**src/rtl/hex_counter_display_pkg.sv**
```systemverilog
// Shared constants and types for the hex counter display: blanking codes,
// the active-low hex glyph table and the digit-index type.
package hex_counter_display_pkg;

    localparam int NUM_DIGITS = 8;

    localparam logic [6:0] SEG_BLANK = 7'h7F;
    localparam logic [7:0] AN_OFF    = 8'hFF;

    typedef logic [2:0] digit_idx_t;

    // Active-low segment patterns, bit0 = a ... bit6 = g, indexed by nibble value.
    localparam logic [6:0] GLYPH_TABLE [16] = '{
        7'h40, 7'h79, 7'h24, 7'h30, 7'h19, 7'h12, 7'h02, 7'h78,
        7'h00, 7'h10, 7'h08, 7'h03, 7'h46, 7'h21, 7'h06, 7'h0E
    };

endpackage

```
**src/rtl/hex_counter_display_seg7_hex_decoder.sv**
```systemverilog
// Combinational 4-bit nibble to active-low 7-segment glyph lookup.
module seg7_hex_decoder
    import hex_counter_display_pkg::*;
(
    input  logic [3:0] nibble,
    output logic [6:0] segments
);

    assign segments = GLYPH_TABLE[nibble];

endmodule

```
**src/rtl/hex_counter_display.sv**
```systemverilog
// 32-bit up/down prescaled event counter shown on an 8-digit multiplexed
// common-anode display. Define LEADING_ZERO_BLANK_EN to blank leading zero digits.
module hex_counter_display
    import hex_counter_display_pkg::*;
#(
    parameter int TICK_DIV    = 100_000_000,
    parameter int REFRESH_DIV = 100_000,
    parameter int CNT_W       = 32
) (
    input  logic       sys_clk,
    input  logic       top_rst,
    input  logic       top_en,
    input  logic       top_sel,
    output logic [6:0] top_cc,
    output logic [7:0] top_an
);

    localparam int PRE_W = (TICK_DIV > 1) ? $clog2(TICK_DIV) : 1;
    localparam int REF_W = (REFRESH_DIV > 1) ? $clog2(REFRESH_DIV) : 1;
    localparam logic [PRE_W-1:0] PRE_MAX = PRE_W'(TICK_DIV - 1);
    localparam logic [REF_W-1:0] REF_MAX = REF_W'(REFRESH_DIV - 1);

    logic [PRE_W-1:0] pre_cnt;
    logic [REF_W-1:0] ref_cnt;
    logic [CNT_W-1:0] count;
    digit_idx_t       idx;
    logic             run;
    logic             step;
    logic [3:0]       cur_nibble;
    logic [6:0]       cur_glyph;
    logic [6:0]       digit_cc;

    // Only an explicit 1 enables counting; anything else holds.
    assign run  = (top_en == 1'b1);
    assign step = run && (pre_cnt == PRE_MAX);

    always_ff @(posedge sys_clk) begin
        if (top_rst) begin
            pre_cnt <= '0;
            count   <= '0;
        end else if (run) begin
            if (step) begin
                pre_cnt <= '0;
                count   <= top_sel ? count - 1'b1 : count + 1'b1;
            end else begin
                pre_cnt <= pre_cnt + 1'b1;
            end
        end
    end

    // Scan keeps running with the counter disabled so the display never goes dark.
    always_ff @(posedge sys_clk) begin
        if (top_rst) begin
            ref_cnt <= '0;
            idx     <= '0;
        end else if (ref_cnt == REF_MAX) begin
            ref_cnt <= '0;
            idx     <= idx + 1'b1;
        end else begin
            ref_cnt <= ref_cnt + 1'b1;
        end
    end

    assign cur_nibble = count[{idx, 2'b00} +: 4];

    seg7_hex_decoder u_decoder (
        .nibble   (cur_nibble),
        .segments (cur_glyph)
    );

`ifdef LEADING_ZERO_BLANK_EN
    logic [NUM_DIGITS-1:0] blank_mask;
    logic                  zero_run;

    // A digit blanks when it and every higher nibble are zero; digit 0 never blanks.
    always_comb begin
        blank_mask = '0;
        zero_run   = 1'b1;
        for (int i = NUM_DIGITS - 1; i >= 1; i--) begin
            zero_run      = zero_run && (count[4*i +: 4] == 4'h0);
            blank_mask[i] = zero_run;
        end
    end

    assign digit_cc = blank_mask[idx] ? SEG_BLANK : cur_glyph;
`else
    assign digit_cc = cur_glyph;
`endif

    always_ff @(posedge sys_clk) begin
        if (top_rst) begin
            top_an <= AN_OFF;
            top_cc <= SEG_BLANK;
        end else begin
            top_an <= ~(8'b1 << idx);
            top_cc <= digit_cc;
        end
    end

endmodule

```
**config.mk**
```make
export PLATFORM = asap7
export DESIGN_NAME = hex_counter_display
export DESIGN_NICKNAME = d
export VERILOG_FILES = /design/src/rtl/hex_counter_display_pkg.sv /design/src/rtl/hex_counter_display_seg7_hex_decoder.sv /design/src/rtl/hex_counter_display.sv
export SDC_FILE = /design/constraint.sdc
export NUM_CORES = 1
export LEC_CHECK = 0
export BUFFER_PORTS_ARGS = -buffer_cell BUFx2_ASAP7_75t_R
export CORE_MARGIN = 0.75
export CORE_UTILIZATION = 54
export CORNER = BC
export DETAILED_ROUTE_END_ITERATION = 7
export MAX_ROUTING_LAYER = M5
export PLACE_DENSITY = 0.71
export SYNTH_ARGS = -nofsm -noshare
export SYNTH_HDL_FRONTEND = slang
export SYNTH_SLANG_ARGS = --single-unit
```
**constraint.sdc**
```tcl
# times in ps, capacitances in fF
create_clock -name sys_clk -period 320 [get_ports sys_clk]
set_clock_uncertainty 20 [all_clocks]
set_input_delay 32 -clock sys_clk [delete_from_list [all_inputs] [get_ports sys_clk]]
set_output_delay 32 -clock sys_clk [all_outputs]
set_load 2 [all_outputs]
```
# Word-level counts from Yosys, hierarchy flattened
# Memory sizes are Yosys's and may differ from the RTL's. A register that Yosys moved wholly into a read port is not among the register bits.
# Index checks and enable logic that the tools add are counted.
[word_totals]
register_bits = 87
romBits = 112
n_memories = 1
[memory_table]
columns = ["memory", "depth", "width", "read_ports", "rd_ports_with_merged_regs", "write_ports", "line_no", "text"]
rows = [
  ["(name not given)", 16, 7, 1, 1, 0, "hex_counter_display_seg7_hex_decoder.sv:9", "assign segments = GLYPH_TABLE[nibble];"],
]
[op_classes]
n_addsub = 5
n_eq_ne = 2
n_shift = 2
mux = 2
bitwise_logic = 2
n_reduce_logical = 3
[ops]
columns = ["op", "n"]
rows = [
  ["adder 32 x 1 -> 32 bit, second input constant", 1],
  ["2-to-1 mux 32 bit", 1],
  ["indexed part select 32 x 6 -> 4 bit", 1],
  ["subtractor 32 x 1 -> 32 bit, second input constant", 1],
  ["adder 27 x 1 -> 27 bit, second input constant", 1],
  ["equality test 27 bit, second input constant", 1],
  ["2-to-1 mux 27 bit", 1],
  ["adder 17 x 1 -> 17 bit, second input constant", 1],
  ["equality test 17 bit, second input constant", 1],
  ["inverter 8 bit", 1],
  ["<< shifter 1 x 3 -> 8 bit, first input constant", 1],
  ["inverter 4 -> 5 bit", 1],
  ["adder 3 x 1 -> 3 bit, second input constant", 1],
  ["AND reduction 2 bit", 1],
  ["OR reduction 2 bit", 1],
  ["logical AND 1 bit", 1],
]

# Longest topological paths before layout
[depth]
depth_word = 3
depth_mapped = 10
depth_no_buf = 9

# Hierarchy
# Synthesis repeated with hierarchy kept, for this count alone.
[unflattened]
cells_unflattened = 782
area_unflattened_um2 = 96.243
[modules_own_cells]
columns = ["mod", "n_inst", "cells_per_inst", "area_per_inst_um2", "seq_area_each_um2"]
rows = [
  ["hex_counter_display", 1, 750, 93.079, 27.410],
  ["seg7_hex_decoder", 1, 32, 3.164, 0.000],
]

# Worst setup path before layout
# Ideal clock, no wire load.
[synth_timing]
kind = "register to register"
start = "reg count[0]"
end = "reg count[28]"
setup_ps = 7.6
arrival_time_ps = 271.4
slack_ps = 21.0
path_stages_with_launch = 10
period_less_slack_ps = 299.0
cell_sequence = "DFFHQNx1 > INVx1 > FAx1 > AND2x2 > OAI21x1 > AND5x1 > NOR2x1 > OR4x1 > OA211x2 > AO21x1"
[synth_via]
elab_chain_len = 2
[synth_lines]
columns = ["item", "line_no", "text"]
rows = [
  ["start: declaration", "hex_counter_display.sv:25", "logic [CNT_W-1:0] count;"],
  ["start signal: assignment", "hex_counter_display.sv:44", "count <= top_sel ? count - 1'b1 : count + 1'b1;"],
  ["adder 32 x 1 -> 32 bit / subtractor 32 x 1 -> 32 bit (equally long branches)", "hex_counter_display.sv:44", ""],
  ["2-to-1 mux 32 bit *", "hex_counter_display.sv:44", ""],
]
# Mark *: on every way between the ends. The rest lies on a longest branch, timed or not.
# A chain may end at the register's enable or synchronous reset.

# Worst setup path after layout
[layout_timing]
start = "reg count[1]"
end = "reg count[28]"
# The elaborated chain is that of the path after synthesis.

==> impl_metrics.toml <==
[status]
status = "completed"

[global_routing]
grt_start_max_net_pins = 59
grt_util_all_layers_pct = 13.7
grt_pass1_vias = 6490
grt_first_pass_wirelength_mm = 3.13
grt_overflow_total = 0

[floorplanning]
num_rows = 49
die_area_um2 = 222
die_w_um = 14.9
core-area_um2 = 177
dieHeight_um = 14.9
start_util_pct = 54.9
io_pins = 19

[finish]
drive_gt1_share_pct = 28.5
instances_no_fill = 902
seq_area_um2 = 27.4
fillers = 898
fin_area_um2 = 102
fin_nets = 804
multi_input_comb_area_um2 = 62.6
antenna_cells = 0
syn_to_final_growth_pct = 5.19

[drt]
vias_per_cell = 8.06
drt_iter0_drc = 266
routedWlPerCell_um = 2.14
wirelength_mm = 1.93
vias = 7271
drc = 0
dr.pass1.iters = 4
ant_nets = 0

[setup_path]
r2r_cells = 9
critPathMaxFanout = 6
crit_chain = "INVx1, FAx1, AND2x2, OAI21x1, AND5x1, NOR2x1, OR4x1, OA211x2, AO21x1"
startpoint = "count[1]$_SDFFE_PP0P_"
crit_arrival_ps = 328
crit_cells = 9
crit_family = "simple AND/OR/NAND/NOR gates"
criticalPathCategory = "flop to flop"
start_kind = "flop"
required_ps = 349
path_buf_inv = 1
crit_path_end_kind = "flop"
rr_startpoint = "count[1]$_SDFFE_PP0P_"
cpPeakStageDelay_ps = 49
crit_slowest_cell = "DFFHQNx1"

[sta]
drv_slew = 0
hold-worst-slack_ps = 2.34
tns_ps = 0
period_share_pct = 93.3
final.setup.worst_slack_ps = 21.5
max-slew-margin-rel_pct = 74.8
setup_viol = 0
max_clock_freq_mhz = 3350
rsz0062_at_grt = "false"
hold_viol_final = 0
period_minus_slack_ps = 298
tightestPinTransition_ps = 80.6

[synthesis]
synth_area_um2 = 97.2
synth_fp_nets = 807
ys_ff_latch = 94
ys_types = 43
synthCells = 802
syn_area_per_cell_um2 = 0.121
yosysSeqAreaShare_pct = 28.2
yosys_warnings = 1

[worst_hold_path]
hp-class = "input pin to flop"
hold_start = "top_en"
min_path_cells = 4

[power_and_ir_drop]
irDropWorstVdd_v = 0.00356
p_sw_mw = 0.219
combPwrFrac_pct = 8.5
switching_share_pct = 26.9
leakagePower_nw = 69.3
p_int_mw = 0.596
power.share.sequential_pct = 54.7
p_clk_share_pct = 36.9
p_per_area_nw_per_um2 = 7970

[clock_tree]
numCtsBuffers = 9
cts_tree = "done"
h-tree-depth = 3
insertion_delay_ps = 52
ctsLongestPathBuffers = 2
cts_resized = 0
root_buffer = "BUFx4"
clkTransAtPathRegs_ps = 26
clock-sinks = 94

[job]
maxCapViolCount = 0

[place]
place_inst = 884
hpwlAfterDp_mm = 1.42
io_buffers = 18
place.gp.congestion = 0.645
post-place-ws_ps = 23.7
placed_area_um2 = 99.5
[timing repair]
action / CTS / global route
hold endpoints to repair: 5 / 0
setup buffers: 0 / 0
hold buffers: 2 / 0
[cell families after synthesis]
kind of cell	share of synthesized area (%)
fa+ha+maj	0.210
compound gates	20.3
flops	28.2
xor+xnor	6.62
buf+inv	7.35
simple gates	37.4
[worst min-delay path, cell delays in order]
cell and delay, ps:
BUFx2 10, BUFx2 14, XNOR2x2 19, AND2x2 13
[state kept, by name, indices dropped and copies added, names as in the netlist]
| name | cells |
|---|---|
| top_an | 8 |
| idx | 3 |
| ref_cnt | 17 |
| count | 32 |
| top_cc | 7 |
| pre_cnt | 27 |
[metrics by stage]
stage | total power [mW] | util (%)
2_1_floorplan | 0.523 | -
3_3_place_gp | 0.530 | 56.2
3_5_place_dp | 0.531 | 56.2
4_1_cts | 0.817 | 57.7
5_1_grt | 0.835 | 57.7
6_report | 0.815 | 57.7
[final timing paths]
check	endpoint	slack, ps
hold reg to reg	pre_cnt[6]$_SDFFE_PP0P_	23
hold / removal	pre_cnt[0]$_SDFFE_PP0P_	2
setup reg to reg	count[28]$_SDFFE_PP0P_	22
setup / recovery	count[28]$_SDFFE_PP0P_	22
[power groups by stage]
stage               logic, mW  clock network, mW  registers (mW)
floorplan              0.0596                  0           0.463
global placement       0.0671                  0           0.463
detailed placement     0.0679                  0           0.464
CTS                    0.0686              0.303           0.445
global route           0.0715              0.317           0.446
finish                 0.0691              0.300           0.445
[placed cells by master, fill, tap and decap left out, types with 3 or more instances in the layout]
cell,n
AND2x2,52
AND3x1,51
AND4x1,38
AND5x1,12
AO21x1,44
AO221x1,3
AO22x1,6
AO32x1,10
AOI211x1,9
AOI21x1,11
AOI22x1,4
BUFx2,20
BUFx3,26
BUFx4,9
BUFx6f,4
DFFHQNx1,94
INVx1,56
INVx3,3
NAND2x1,59
NAND3x1,6
NOR2x1,37
NOR3x1,9
OA211x2,19
OA21x2,18
OA31x2,4
OAI21x1,32
OAI22x1,3
OR2x2,17
OR3x1,45
OR4x1,31
OR5x1,13
XNOR2x2,23
XOR2x2,16
[metal layers]
| layer | global-route usage (%) | vias to the layer above | wire length [µm] |
|---|---|---|---|
| M1 | - | 2858 | - |
| M2 | 24.9 | 3988 | 767 |
| M3 | 21.9 | 400 | 991 |
| M4 | 2.40 | 25 | 152 |
| M5 | 1.47 | 0 | 21 |
| M6 | - | 0 | 0 |
| M7 | - | - | 0 |
[synth_stat cells (all sizes together)]
cell type  count  area share, %
OA21          18            1.9
NOR3           9            1.5
AO211          1           0.24
AO22           6           0.81
AO221          3           0.45
AO21          44            4.0
INV           56            2.5
AO31           1           0.24
OA211         19            2.3
AND3          52            4.7
DFFHQN        94             28
AOI22          4           0.60
OAI21         32            3.8
OR2           20            2.0
AOI21         11            1.3
BUF           64            4.8
AND4          38            4.0
FA             1           0.21
OA22           2           0.30
AOI211         9            1.6
XNOR2         24            4.0
OAI22          3           0.45
OR5           14            1.7
NAND3          6           0.99
OR3           48            4.4
AO32          10            1.2
OR4           32            3.4
AND2          52            4.7
NAND2         59            5.3
AO33           1           0.15
XOR2          16            2.6
AND5          12            1.4
NOR2          37            3.3
OA31           4           0.90
[final cells by class]
type,instances,share of cell area (%)
timing repair buffer,50,4.22
sequential,94,26.8
clock buffer,10,1.33
multi-input combinational,588,61.3
inverter,56,2.40
tap,98,2.80
clock inverter,6,1.18
(Power assumes the default switching activity.)
